**config.mk**
```make
export PLATFORM = asap7
export DESIGN_NAME = draw_sprite_multi_flat
export DESIGN_NICKNAME = d
export VERILOG_FILES = /design/src/rtl/draw_sprite_multi_if.sv /design/src/rtl/draw_sprite_multi.sv /design/src/flat_wrapper.sv
export SDC_FILE = /design/constraint.sdc
export NUM_CORES = 1
export LEC_CHECK = 0
export ABC_AREA = 1
export CAP_MARGIN = 40
export CELL_PAD_IN_SITES_DETAIL_PLACEMENT = 0
export CELL_PAD_IN_SITES_GLOBAL_PLACEMENT = 1
export CORE_MARGIN = 1
export CORE_UTILIZATION = 49
export CORNER = BC
export DETAILED_ROUTE_END_ITERATION = 7
export DONT_BUFFER_PORTS = 1
export GPL_TIMING_DRIVEN = 0
export MAX_ROUTING_LAYER = M5
export PLACE_DENSITY = 0.87
export SYNTH_ARGS = -nofsm -noshare
export SYNTH_HDL_FRONTEND = slang
export SYNTH_SLANG_ARGS = --single-unit
```
**constraint.sdc**
```tcl
# times in ps, capacitances in fF
create_clock -name clk60MHz -period 290 [get_ports clk60MHz]
set_clock_uncertainty 5 [all_clocks]
set_input_delay 14.5 -clock clk60MHz [delete_from_list [all_inputs] [get_ports clk60MHz]]
set_output_delay 14.5 -clock clk60MHz [all_outputs]
set_load 1 [all_outputs]
```
**src/rtl/draw_sprite_multi_if.sv**
```systemverilog
// vga_if: VGA pixel-stream bundle passed between overlay stages.
//   hcount, vcount : 12-bit raster position of the current pixel
//   hsync, vsync   : sync pulses
//   hblnk, vblnk   : blanking flags
//   rgb            : 12-bit colour {r[3:0], g[3:0], b[3:0]}
// Modport "in" is for a consumer of the stream and "out" is for a producer.
interface vga_if;
    logic [11:0] hcount;
    logic [11:0] vcount;
    logic        hsync;
    logic        vsync;
    logic        hblnk;
    logic        vblnk;
    logic [11:0] rgb;

    modport in  (input  hcount, vcount, hsync, vsync, hblnk, vblnk, rgb);
    modport out (output hcount, vcount, hsync, vsync, hblnk, vblnk, rgb);
endinterface

```
**src/rtl/draw_sprite_multi.sv**
```systemverilog
// draw_sprite_multi: overlays NUM_SPRITES animated rectangular sprites on a
// VGA pixel stream. The output is the input stream delayed by 2 clocks. The rgb
// is replaced by the highest-priority visible sprite pixel, where slot 0 has
// the highest priority.
// Ports:
//   clk60MHz   pixel clock
//   rst_n      synchronous reset, active low
//   sprite_en  per-slot draw enable, latched at vblank start
//   anim_en    1 = step the animation frame every FRAME_DIV vblank starts
//   xpos/ypos  slot i position in bits [12i+:12], latched at vblank start
//   rgb_pixel  per-slot ROM data, 1 clock after pixel_addr
//   pixel_addr per-slot ROM address {frame, addry, addrx}
//   frame_idx  current animation frame
//   in / out   upstream / downstream VGA stream
module draw_sprite_multi #(
    parameter int          NUM_SPRITES = 2,
    parameter int          SPR_AW_X    = 6,
    parameter int          SPR_AW_Y    = 6,
    parameter int          FRAME_BITS  = 1,
    parameter int          FRAME_DIV   = 8,
    parameter logic [11:0] TRANSP_KEY  = 12'hF0F,
    localparam int         AW          = FRAME_BITS + SPR_AW_Y + SPR_AW_X
) (
    input  logic                      clk60MHz,
    input  logic                      rst_n,
    input  logic [NUM_SPRITES-1:0]    sprite_en,
    input  logic                      anim_en,
    input  logic [NUM_SPRITES*12-1:0] xpos,
    input  logic [NUM_SPRITES*12-1:0] ypos,
    input  logic [NUM_SPRITES*12-1:0] rgb_pixel,
    output logic [NUM_SPRITES*AW-1:0] pixel_addr,
    output logic [FRAME_BITS-1:0]     frame_idx,
    vga_if.in                         in,
    vga_if.out                        out
);

    localparam int          DIV_W    = (FRAME_DIV > 1) ? $clog2(FRAME_DIV) : 1;
    localparam logic [DIV_W-1:0] DIV_LAST = DIV_W'(FRAME_DIV - 1);
    localparam logic [12:0] SPR_W    = 13'(2 ** SPR_AW_X);
    localparam logic [12:0] SPR_H    = 13'(2 ** SPR_AW_Y);

    // Shadow copies of the slot positions and enables, held for a whole frame
    logic [11:0]            sx [NUM_SPRITES];
    logic [11:0]            sy [NUM_SPRITES];
    logic [NUM_SPRITES-1:0] en;

    logic                   vblnk_prev;
    logic                   vblank_rise;
    logic [DIV_W-1:0]       divider;

    logic [11:0]            addrx [NUM_SPRITES];
    logic [11:0]            addry [NUM_SPRITES];

    logic [11:0]            hcount_p1;
    logic [11:0]            vcount_p1;
    logic                   hsync_p1;
    logic                   vsync_p1;
    logic                   hblnk_p1;
    logic                   vblnk_p1;
    logic [11:0]            rgb_p1;

    logic [NUM_SPRITES-1:0] hit;
    logic [11:0]            rgb_mix;

    assign vblank_rise = in.vblnk && !vblnk_prev;

    // Shadow latch and animation counter, both updated only at vblank start
    always_ff @(posedge clk60MHz) begin
        if (!rst_n) begin
            vblnk_prev <= 1'b0;
            en         <= '0;
            divider    <= '0;
            frame_idx  <= '0;
            for (int i = 0; i < NUM_SPRITES; i++) begin
                sx[i] <= '0;
                sy[i] <= '0;
            end
        end else begin
            vblnk_prev <= in.vblnk;
            if (vblank_rise) begin
                en <= sprite_en;
                for (int i = 0; i < NUM_SPRITES; i++) begin
                    sx[i] <= xpos[12*i +: 12];
                    sy[i] <= ypos[12*i +: 12];
                end
                if (!anim_en) begin
                    divider <= '0;
                end else if (divider == DIV_LAST) begin
                    divider   <= '0;
                    frame_idx <= frame_idx + 1'b1;
                end else begin
                    divider <= divider + 1'b1;
                end
            end
        end
    end

    // Stage 0: ROM addresses, relative to each slot origin
    always_comb begin
        pixel_addr = '0;
        for (int i = 0; i < NUM_SPRITES; i++) begin
            addrx[i] = in.hcount - sx[i];
            addry[i] = in.vcount - sy[i];
            pixel_addr[AW*i +: AW] = {frame_idx, addry[i][SPR_AW_Y-1:0],
                                      addrx[i][SPR_AW_X-1:0]};
        end
    end

    // Stage 1: timing and rgb registered to align with the ROM data
    always_ff @(posedge clk60MHz) begin
        if (!rst_n) begin
            hcount_p1 <= '0;
            vcount_p1 <= '0;
            hsync_p1  <= 1'b0;
            vsync_p1  <= 1'b0;
            hblnk_p1  <= 1'b0;
            vblnk_p1  <= 1'b0;
            rgb_p1    <= '0;
        end else begin
            hcount_p1 <= in.hcount;
            vcount_p1 <= in.vcount;
            hsync_p1  <= in.hsync;
            vsync_p1  <= in.vsync;
            hblnk_p1  <= in.hblnk;
            vblnk_p1  <= in.vblnk;
            rgb_p1    <= in.rgb;
        end
    end

    // The compares are 13 bits wide, so a sprite near the right or bottom edge
    // is clipped and does not wrap to column or row 0.
    always_comb begin
        hit = '0;
        for (int i = 0; i < NUM_SPRITES; i++) begin
            hit[i] = en[i]
                && ({1'b0, hcount_p1} >= {1'b0, sx[i]})
                && ({1'b0, hcount_p1} <  ({1'b0, sx[i]} + SPR_W))
                && ({1'b0, vcount_p1} >= {1'b0, sy[i]})
                && ({1'b0, vcount_p1} <  ({1'b0, sy[i]} + SPR_H))
                && (rgb_pixel[12*i +: 12] != TRANSP_KEY);
        end
    end

    // Scan from lowest to highest priority so that slot 0 is applied last
    always_comb begin
        rgb_mix = rgb_p1;
        for (int i = NUM_SPRITES - 1; i >= 0; i--) begin
            if (hit[i]) begin
                rgb_mix = rgb_pixel[12*i +: 12];
            end
        end
        if (hblnk_p1 || vblnk_p1) begin
            rgb_mix = rgb_p1;
        end
    end

    // Stage 2: output register
    always_ff @(posedge clk60MHz) begin
        if (!rst_n) begin
            out.hcount <= '0;
            out.vcount <= '0;
            out.hsync  <= 1'b0;
            out.vsync  <= 1'b0;
            out.hblnk  <= 1'b0;
            out.vblnk  <= 1'b0;
            out.rgb    <= '0;
        end else begin
            out.hcount <= hcount_p1;
            out.vcount <= vcount_p1;
            out.hsync  <= hsync_p1;
            out.vsync  <= vsync_p1;
            out.hblnk  <= hblnk_p1;
            out.vblnk  <= vblnk_p1;
            out.rgb    <= rgb_mix;
        end
    end

endmodule
```
**src/flat_wrapper.sv**
```systemverilog
// flat-port wrapper written by rule: the top's interface ports become plain ports
module draw_sprite_multi_flat 
#(
    parameter int          NUM_SPRITES = 2,
    parameter int          SPR_AW_X    = 6,
    parameter int          SPR_AW_Y    = 6,
    parameter int          FRAME_BITS  = 1,
    parameter int          FRAME_DIV   = 8,
    parameter logic [11:0] TRANSP_KEY  = 12'hF0F,
    localparam int         AW          = FRAME_BITS + SPR_AW_Y + SPR_AW_X
)
  (clk60MHz, rst_n, sprite_en, anim_en, xpos, ypos, rgb_pixel, pixel_addr, frame_idx, in_hcount, in_vcount, in_hsync, in_vsync, in_hblnk, in_vblnk, in_rgb, out_hcount, out_vcount, out_hsync, out_vsync, out_hblnk, out_vblnk, out_rgb);
  vga_if in_i ();
  vga_if out_i ();
  input  logic clk60MHz;
  input  logic rst_n;
  input  logic [NUM_SPRITES-1:0] sprite_en;
  input  logic anim_en;
  input  logic [NUM_SPRITES*12-1:0] xpos;
  input  logic [NUM_SPRITES*12-1:0] ypos;
  input  logic [NUM_SPRITES*12-1:0] rgb_pixel;
  output logic [NUM_SPRITES*AW-1:0] pixel_addr;
  output logic [FRAME_BITS-1:0] frame_idx;
  input wire logic [$bits(in_i.hcount)-1:0] in_hcount;
  input wire logic [$bits(in_i.vcount)-1:0] in_vcount;
  input wire logic [$bits(in_i.hsync)-1:0] in_hsync;
  input wire logic [$bits(in_i.vsync)-1:0] in_vsync;
  input wire logic [$bits(in_i.hblnk)-1:0] in_hblnk;
  input wire logic [$bits(in_i.vblnk)-1:0] in_vblnk;
  input wire logic [$bits(in_i.rgb)-1:0] in_rgb;
  output wire logic [$bits(out_i.hcount)-1:0] out_hcount;
  output wire logic [$bits(out_i.vcount)-1:0] out_vcount;
  output wire logic [$bits(out_i.hsync)-1:0] out_hsync;
  output wire logic [$bits(out_i.vsync)-1:0] out_vsync;
  output wire logic [$bits(out_i.hblnk)-1:0] out_hblnk;
  output wire logic [$bits(out_i.vblnk)-1:0] out_vblnk;
  output wire logic [$bits(out_i.rgb)-1:0] out_rgb;
  assign in_i.hcount = in_hcount;
  assign in_i.vcount = in_vcount;
  assign in_i.hsync = in_hsync;
  assign in_i.vsync = in_vsync;
  assign in_i.hblnk = in_hblnk;
  assign in_i.vblnk = in_vblnk;
  assign in_i.rgb = in_rgb;
  assign out_hcount = out_i.hcount;
  assign out_vcount = out_i.vcount;
  assign out_hsync = out_i.hsync;
  assign out_vsync = out_i.vsync;
  assign out_hblnk = out_i.hblnk;
  assign out_vblnk = out_i.vblnk;
  assign out_rgb = out_i.rgb;
  draw_sprite_multi #(.NUM_SPRITES(NUM_SPRITES), .SPR_AW_X(SPR_AW_X), .SPR_AW_Y(SPR_AW_Y), .FRAME_BITS(FRAME_BITS), .FRAME_DIV(FRAME_DIV), .TRANSP_KEY(TRANSP_KEY)) u_core (.clk60MHz(clk60MHz), .rst_n(rst_n), .sprite_en(sprite_en), .anim_en(anim_en), .xpos(xpos), .ypos(ypos), .rgb_pixel(rgb_pixel), .pixel_addr(pixel_addr), .frame_idx(frame_idx), .in(in_i), .out(out_i));
endmodule
```
==> impl_metrics.json, run 1 <==
{
  "critPathKind": "reg2out",
  "crit_fanout": 2,
  "violations": "hold timing, setup timing",
  "hpwl_mm": 1.99,
  "ir_worst_vdd_mv": 4.91,
  "power_leakage_uw": 0.109,
  "clk_path_buf_depth": 2,
  "numCtsBuffers": 17,
  "grt_pass1_wl_mm": 4.18,
  "min_period_over_period_pct": 112,
  "clock_sinks": 134,
  "hold_class": "in2reg",
  "fmax_mhz": 3090,
  "drtAntennaViolNets": 0,
  "cts_root_buffer": "BUFx4",
  "clk_pin_slew_worst_paths_ps": 17,
  "nFillCells": 1134,
  "drtIter0Drc": 119,
  "wl_mm": 3.27,
  "syn_nets": 1148,
  "critPathArrivalTime_ps": 305,
  "vias": 10692,
  "drive_above_1_share_pct": 49.0,
  "holdWs_ps": -21.1,
  "dr_wl_m4_um": 282,
  "setup_violations": 4,
  "insertion_delay_ps": 64,
  "period_minus_slack_ps": 324,
  "viasPerCell": 6.32,
  "synth_cell_types": 39,
  "max_cap_viol_count": 0,
  "grt_setup_unrepaired": "yes",
  "fin_nets": 1697,
  "crit_required_ps": 271,
  "synth_area_um2": 123,
  "die-area_um2": 319,
  "maxSlewHeadroom_pct": 81.8,
  "hold_viol": 11,
  "highest_layer": "M5",
  "drcViolationCount": 0,
  "max_slew.worst_pin.slew_ps": 58.1,
  "async_reset_ff_share_pct": 0,
  "cts.htree.levels": 4,
  "status": "finished, violations left",
  "coreArea_um2": 247,
  "ioPinCount": 184,
  "ys_seq_elements": 134,
  "num_rows": 58,
  "synth_top_area_share_pct": 31.8,
  "p_total_uw": 2270,
  "n_antenna_cell": 0,
  "globalRouteTotalUtil_pct": 13.3,
  "maxSlewViolCount": 0,
  "grt_pass1_vias": 8796,
  "synthTopCellsByArea": "DFFHQNx1 (32%), NOR2x1 (9.8%), INVx1 (7.3%)",
  "cts_tree": "built",
  "yosysWarnings": 1,
  "ys.flop_type": "DFFHQNx1",
  "dieHeight_um": 17.8,
  "wirelength_m2_mm": 1.13,
  "overflow": 0,
  "synth_area_leader_cell": "DFFHQNx1",
  "place.gp.congestion": 0.633,
  "start_kind": "register",
  "power_density_nw_per_um2": 13100,
  "dr.pass1.iters": 4,
  "synth.avg_cell_area_um2": 0.121,
  "initial_core_util_pct": 49.8,
  "ys_seq_area_share_pct": 31.8,
  "wl_per_cell_um": 1.93,
  "grt_max_degree": 17,
  "port_buffers": 0,
  "syn_to_final_growth_pct": 40.1,
  "dieWidth_um": 17.8,
  "setup_tns_ps": -94.7,
  "end_kind": "output pin",
  "dr_wl_m3_mm": 1.67,
  "fin_ws_ps": -34.0,
  "postSynthCellCount": 1015
}
-- worst paths after layout --
check / start / endpoint / slack [ps] / cells after the start
setup / recovery: u_core.sx[0][12]$_SDFFCE_PN0P_ / pixel_addr[18] / -34 / 10
hold / removal: rgb_pixel[14] / u_core.out.rgb[2]$_SDFF_PN0_ / -21 / 5
setup reg to reg: u_core.sx[0][6]$_SDFFCE_PN0P_ / u_core.out.rgb[10]$_SDFF_PN0_ / 10 / 14
hold reg to reg: u_core.hsync_p1$_SDFF_PN0_ / u_core.out.hsync$_SDFF_PN0_ / 31 / 1
-- routing by layer --
metal | track usage, % | vias to the layer above
M7 | - | -
M6 | - | 0
M5 | 3.55 | 0
M4 | 3.18 | 165
M3 | 20.5 | 692
M2 | 22.8 | 5615
M1 | - | 4220
-- layout by cell type (no fill, tap or decap), types with 22 or more instances in the layout --
master / n
OAI21x1: 57
NAND2x1: 85
NOR2x1: 138
NAND3x1: 22
BUFx2: 560
DFFHQNx1: 131
AOI21x1: 61
INVx1: 200
AND2x2: 49
AO32x1: 50
XOR2x2: 32
-- logic make-up after synthesis --
family	Yosys count	synth area share, %
AOI/OAI and AO/OA	198	18.8
xor gates and xnor gates	50	6.54
adders and majority gates	26	3.72
buffers and inverters	269	12.0
DFF	134	31.8
and+or+nand+nor	338	27.2
-- metrics by stage --
| step | util (%) | hold WS [ps] | setup slack, ps | std cells | cell area, um2 |
|---|---|---|---|---|---|
| 2_1_floorplan | - | 11.7 | 34.5 | 1015 | 123 |
| 6_report | 69.8 | -21.1 | -34.0 | 1693 | 172 |
| 3_5_place_dp | 51.2 | 11.8 | 16.6 | 1131 | 126 |
| 5_1_grt | 69.8 | -22.3 | -42.7 | 1693 | 172 |
| 4_1_cts | 61.4 | -35.9 | -21.2 | 1409 | 152 |
| 3_3_place_gp | 51.2 | 11.8 | 17.4 | 1131 | 126 |
-- sequential cells by signal, indices dropped and copies added, names as in the netlist, 2 cells and up --
register and flops:
u_core.divider 3, u_core.en 2, u_core.hcount_p1 12, u_core.out.hcount 12, u_core.out.rgb 12, u_core.out.vcount 12, u_core.rgb_p1 12, u_core.sx 24
u_core.sy 24, u_core.vcount_p1 12
-- cell usage after synthesis, types with 10 or more instances --
cell type	n
NAND3x1	22
MAJx2	10
NAND2x1	85
INVx1	204
DFFHQNx1	134
XOR2x2	32
XNOR2x2	16
NOR2x1	138
NOR3x1	10
AO32x1	50
AO21x1	10
BUFx2	40
FAx1	16
OAI21x1	57
AND2x2	49
AOI21x1	61
-- area by class of cell --
type                       count  area, um2  share of cell area, %
buffer                        56       5.25                   3.04
clock buffer                  20       4.68                   2.71
clock inverter                12       2.43                   1.41
inverter                     213       9.56                   5.55
multi-input combinational    612       69.2                   40.1
sequential                   134       39.1                   22.7
tap                          116       3.38                   1.96
timing repair buffer         530       38.8                   22.5
-- what timing repair did --
item / 4_1_cts / 5_1_grt
setup buffers: 10 / 0
pin swaps: 24 / 13
resized for setup: 4 / 3
setup endpoints to repair: 8 / 13
hold buffers: 236 / 284
endpoints found under the hold margin: 106 / 101
-- worst max-delay path: stages, from the launching register on --
cell	delay, ps
DFFHQNx1	43
NOR2x1	13
FAx1	16
INVx1	14
FAx1	20
INVx1	16
FAx1	21
INVx1	17
FAx1	23
XOR2x2	30
XOR2x2	24
-- where the power goes --
part           switching (uW)  total [uW]  internal, uW
clock                     371         871           500
combinational             320         631           311
sequential               30.2         765           735
Note: power is estimated with default switching activity, not from simulation.
==> run 2: changes to the inputs <==
--- a/config.mk
+++ b/config.mk
@@ -9,14 +9,14 @@
 export CAP_MARGIN = 40
 export CELL_PAD_IN_SITES_DETAIL_PLACEMENT = 0
 export CELL_PAD_IN_SITES_GLOBAL_PLACEMENT = 1
-export CORE_MARGIN = 1
-export CORE_UTILIZATION = 49
+export CORE_MARGIN = 1.2
+export CORE_UTILIZATION = 25
 export CORNER = BC
 export DETAILED_ROUTE_END_ITERATION = 7
 export DONT_BUFFER_PORTS = 1
 export GPL_TIMING_DRIVEN = 0
 export MAX_ROUTING_LAYER = M5
-export PLACE_DENSITY = 0.87
+export PLACE_DENSITY = 0.54
 export SYNTH_ARGS = -nofsm -noshare
 export SYNTH_HDL_FRONTEND = slang
 export SYNTH_SLANG_ARGS = --single-unit
==> run 2 against run 1 <==
Net effect: the flow finishes with violations (setup timing); power is 8.4% higher; largest cell class unchanged; sequential power hardly changed; design area is 2.0% higher; non-clock buffer count is 14 higher; critical endpoint unchanged; highest routed layer unchanged; combinational power hardly changed; global-route usage is 4.4 points lower.
==> impl_metrics.json, run 2 (synthesized netlist as in run 1, its figures left out) <==
{
  "ioPinCount": 184,
  "final_cell_mix": "BUFx2 (571), INVx1 (199), NOR2x1 (138)",
  "power.switching_uw": 745,
  "hpwl_mm": 2.57,
  "crit_buf_inv": 4,
  "end_kind": "output pin",
  "clk_pin_slew_worst_paths_ps": 10,
  "setup_violations": 4,
  "n_antenna_cell": 0,
  "max_slew.worst_pin.slew_ps": 62.6,
  "combPwrFrac_pct": 25.8,
  "p_sw_share_pct": 30.3,
  "critPathSlowestCell": "DFFHQNx1",
  "dr.pass1.iters": 3,
  "grt_setup_unrepaired": "yes",
  "clock_sinks": 134,
  "fin_nets": 1711,
  "worst_path_most_repeated_cell": "FAx1",
  "clk_path_buf_depth": 2,
  "place_area_um2": 128,
  "initial_core_util_pct": 25.4,
  "cts_root_buffer": "BUFx8",
  "port_buffers": 0,
  "overflow": 0,
  "min_period_over_period_pct": 105,
  "grt_pass1_vias": 8846,
  "drtIter0Drc": 113,
  "vias": 10304,
  "mostFrequentLayoutCell": "BUFx2",
  "numCtsBuffers": 17,
  "viasPerCell": 5.88,
  "fmax_mhz": 3270,
  "final_design_area_no_fill_um2": 176,
  "dieWidth_um": 24.6,
  "clkPwrFrac_pct": 43.0,
  "grt_util_m2_pct": 15.1,
  "period_minus_slack_ps": 305,
  "crit_required_ps": 271,
  "drive_above_1_share_pct": 49.5,
  "grt_util_m4_pct": 2.86,
  "hold_depth": 5,
  "reg2regPathDepth": 12,
  "power_density_nw_per_um2": 14000,
  "grt_max_degree": 17,
  "max_stage_delay_ps": 42,
  "placed_cells": 1177,
  "cts.htree.levels": 4,
  "use_m3_pct": 12.9,
  "critPathArrivalTime_ps": 286,
  "violations": "setup timing",
  "syn_to_final_growth_pct": 43.0,
  "num_rows": 81,
  "hold_viol": 0,
  "start_kind": "register",
  "path_cells": "INVx2 > FAx1 > INVx1 > FAx1 > INVx1 > FAx1 > INVx1 > FAx1 > XOR2x2 > XOR2x2",
  "regArea_um2": 39.1,
  "pwr-share-seq_pct": 31.2,
  "globalRouteTotalUtil_pct": 8.89,
  "insertion_delay_ps": 63,
  "instances_no_fill": 1753,
  "nFillCells": 2452,
  "hold_class": "in2reg",
  "fin_ws_ps": -15.3,
  "path_depth": 10,
  "cts_tree": "built",
  "wl_per_cell_um": 1.99,
  "place.gp.congestion": 0.581,
  "power_leakage_uw": 0.111,
  "drtAntennaViolNets": 0,
  "critPathKind": "reg2out",
  "grt_pass1_wl_mm": 4.96,
  "drcViolationCount": 0,
  "wl_mm": 3.49,
  "status": "finished, violations left",
  "maxSlewViolCount": 0,
  "ir_worst_vdd_mv": 3.96,
  "reg.largest.list": "u_core.sx: 24 flops, u_core.sy: 24 flops",
  "critical-path-top-delay-family": "adder cells",
  "coreArea_um2": 484,
  "max_cap_viol_count": 0,
  "holdWs_ps": 2.44,
  "die-area_um2": 604,
  "multi_input_area_um2": 69.2,
  "dieHeight_um": 24.6,
  "p_total_uw": 2460,
  "crit_fanout": 2,
  "grt-busiest-layer": "M2",
  "maxSlewHeadroom_pct": 80.4,
  "p_int_uw": 1710
}
==> run 2: cell count changes in the layout (fill, tap and decap cells not counted), moves of 2 or more <==
cell,previous run,this run
BUFx10,16,0
BUFx16f,0,16
BUFx2,560,571
BUFx3,15,18
CKINVDCx5p33,4,2
INVx3,2,4
INVx5,3,5
==> run 2: worst paths after layout <==
path                                                startpoint                       endpoint  slack (ps)
worst max-delay path            u_core.sx[0][13]$_SDFFCE_PN0P_                 pixel_addr[18]         -15
worst min-delay path                                   ypos[8]  u_core.sy[0][8]$_SDFFCE_PN0P_           2
worst max register to register   u_core.sx[0][6]$_SDFFCE_PN0P_   u_core.out.rgb[3]$_SDFF_PN0_          11
worst min register to register      u_core.hsync_p1$_SDFF_PN0_    u_core.out.hsync$_SDFF_PN0_          25
==> run 2: timing repair <==
action | in CTS | in global routing
hold buffers | 246 | 285
pin swaps | 24 | 6
setup buffers | 10 | 3
resized for setup | 5 | 3
hold endpoints to repair | 106 | 93
setup endpoints to repair | 10 | 14
==> run 2: routing by layer <==
layer,routed length (um),vias to the layer above
M2,1450,5494
M7,0,-
M3,1670,441
M4,231,122
M6,0,0
M5,143,0
M1,-,4247
==> run 2: through the flow <==
stage	setup TNS (ps)	setup WS, ps	utilization [%]
final	-50.2	-15.3	36.3
after global routing	-113	-31.3	36.3
after CTS	-77.5	-21.6	32.0
after detailed placement	0	8.46	26.4
after global placement	0	9.16	26.4
after floorplan	0	34.5	-
==> run 2: final cells by class <==
type	instances	area share, %
Clock buffer	20	3.58
Inverter	213	5.45
Clock inverter	12	1.07
Timing Repair Buffer	544	22.7
Buffer	56	2.98
Multi-Input combinational cell	612	39.4
Tap cell	162	2.69
Sequential cell	134	22.2
==> run 2: power groups by stage <==
stage	sequential, uW	combinational [uW]	clock [uW]
floorplan	782	417	0
global placement	786	467	0
detailed placement	785	467	0
CTS	767	551	1070
global route	768	667	1100
finish	766	633	1060
==> run 2: worst min-delay path: cells and delay by family <==
family          cells  cell delay [ps]
compound gates      1               16
buf+inv             4               48
==> run 3: changes to the inputs <==
--- a/config.mk
+++ b/config.mk
@@ -6,6 +6,7 @@
 export NUM_CORES = 1
 export LEC_CHECK = 0
 export ABC_AREA = 1
+export BUFFER_PORTS_ARGS = -buffer_cell BUFx2_ASAP7_75t_R
 export CAP_MARGIN = 40
 export CELL_PAD_IN_SITES_DETAIL_PLACEMENT = 0
 export CELL_PAD_IN_SITES_GLOBAL_PLACEMENT = 1
@@ -13,10 +14,10 @@
 export CORE_UTILIZATION = 25
 export CORNER = BC
 export DETAILED_ROUTE_END_ITERATION = 7
-export DONT_BUFFER_PORTS = 1
 export GPL_TIMING_DRIVEN = 0
 export MAX_ROUTING_LAYER = M5
-export PLACE_DENSITY = 0.54
+export PLACE_DENSITY = 0.58
+export SETUP_SLACK_MARGIN = 50.0
 export SYNTH_ARGS = -nofsm -noshare
 export SYNTH_HDL_FRONTEND = slang
 export SYNTH_SLANG_ARGS = --single-unit
==> run 3 against run 2 <==
Net effect: combinational power increased by 12%; sequential power about the same; sequential share of layout area decreased by 1.3 points; via count increased by 3.0%; worst setup slack got worse by 21 ps; first-iteration DRC count decreased by 2.7%; die area unchanged; non-clock buffer count increased by 122; the flow still finishes with violations (setup timing); core utilization increased by 2.3 points; worst hold slack improved by 0.40 ps; final cell count increased by 6.9%; critical path depth increased by 1.
==> impl_metrics.json, run 3 (synthesized netlist as in run 1, its figures left out) <==
{
  "cts_tree": "built",
  "place.gp.congestion": 0.608,
  "ir_worst_vdd_mv": 4.99,
  "fin_ws_ps": -36.1,
  "fin_nets": 1833,
  "status": "finished, violations left",
  "n_antenna_cell": 0,
  "clock_sinks": 134,
  "holdWs_ps": 2.85,
  "hpwl_mm": 2.58,
  "critPathArrivalTime_ps": 307,
  "final_design_area_no_fill_um2": 187,
  "reg.largest.list": "u_core.sx: 24 flops, u_core.sy: 24 flops",
  "period_minus_slack_ps": 326,
  "dieWidth_um": 24.6,
  "num_rows": 81,
  "max_slew.worst_pin.slew_ps": 77.5,
  "violations": "setup timing",
  "coreArea_um2": 484,
  "insertion_delay_ps": 74,
  "min_period_over_period_pct": 112,
  "drtIter0Drc": 110,
  "globalRouteTotalUtil_pct": 8.97,
  "grt_pass1_wl_mm": 5.14,
  "clk_pin_slew_worst_paths_ps": 10,
  "maxSlewViolCount": 0,
  "die-area_um2": 604,
  "drcViolationCount": 0,
  "syn_to_final_growth_pct": 52.1,
  "wl_per_cell_um": 1.85,
  "critPathKind": "reg2out",
  "wl_mm": 3.47,
  "hold_class": "in2reg",
  "place_area_um2": 141,
  "end_kind": "output pin",
  "nFillCells": 2446,
  "grt_pass1_vias": 9947,
  "dr.pass1.iters": 4,
  "hold_viol": 0,
  "ioPinCount": 184,
  "grt_max_degree": 17,
  "crit_required_ps": 271,
  "mostFrequentLayoutCell": "BUFx2",
  "crit_fanout": 2,
  "maxSlewHeadroom_pct": 75.8,
  "drive_above_1_share_pct": 54.3,
  "initial_core_util_pct": 25.4,
  "setup_violations": 5,
  "vias": 10610,
  "cts.htree.levels": 4,
  "final_cell_mix": "BUFx2 (664), INVx1 (195), NOR2x1 (135)",
  "dp_slack_ps": 15.9,
  "power_leakage_uw": 0.120,
  "max_cap_viol_count": 0,
  "clk_path_buf_depth": 2,
  "drtAntennaViolNets": 0,
  "grt_setup_unrepaired": "yes",
  "p_total_uw": 2580,
  "viasPerCell": 5.66,
  "numCtsBuffers": 17,
  "dieHeight_um": 24.6,
  "cts_root_buffer": "BUFx8",
  "fmax_mhz": 3070,
  "port_buffers": 182,
  "overflow": 0,
  "start_kind": "register",
  "power_density_nw_per_um2": 13800
}
==> run 3: path summary, 6_finish.rpt <==
| check | from | endpoint | slack (ps) | cells after the start |
|---|---|---|---|---|
| max | u_core.sx[0][12]$_SDFFCE_PN0P_ | pixel_addr[18] | -36 | 11 |
| min | rgb_pixel[21] | u_core.out.rgb[9]$_SDFF_PN0_ | 3 | 6 |
| max reg2reg | u_core.sx[0][13]$_SDFFCE_PN0P_ | u_core.out.rgb[4]$_SDFF_PN0_ | 3 | 18 |
| min reg2reg | u_core.hsync_p1$_SDFF_PN0_ | u_core.out.hsync$_SDFF_PN0_ | 28 | 1 |
==> run 3: through the flow <==
stage                     TNS (ps)  std cells  utilization [%]
after global placement           0       1359             29.2
after global routing          -295       1874             38.7
final                         -130       1874             38.7
after detailed placement         0       1359             29.2
after CTS                     -127       1706             35.9
after floorplan                  0       1015                -
==> run 3: final cells by class <==
class	instances	area, um2	share of cell area [%]
Buffer	56	5.41	2.89
Clock buffer	25	7.28	3.89
Clock inverter	6	0.758	0.405
Inverter	213	9.64	5.15
Multi-Input combinational cell	612	70.6	37.7
Sequential cell	134	39.2	20.9
Tap cell	162	4.72	2.52
Timing Repair Buffer	666	49.6	26.5
==> run 3: where the power goes <==
group	internal, uW	switching [uW]
registers	738	28.7
logic	364	347
clock network	740	360
==> run 3: timing repair <==
action	in CTS	in global routing
endpoints found under the hold margin	106	102
cloned	3	1
pin swaps	55	40
hold buffers	286	162
setup endpoints to repair	24	24
gates resized for setup	29	15
setup buffers	27	5
==> run 3: critical path, cell delays in order (launching register included) <==
cell and delay [ps]:
DFFHQNx1 41, NOR2x1 13, FAx1 17, INVx1 13, FAx1 18, INVx1 13, FAx1 17, INVx1 14
FAx1 22, XOR2x2 30, XOR2x2 23, BUFx3 12
==> run 3: routing by layer <==
metal,GRT usage [%],wire (um),up-vias,share of wire (%)
M1,-,-,4483,-
M2,15.1,1440,5637,42
M3,13.5,1720,351,49
M4,2.13,161,139,4.6
M5,2.94,144,0,4.2
M6,-,0,0,0
M7,-,0,-,0
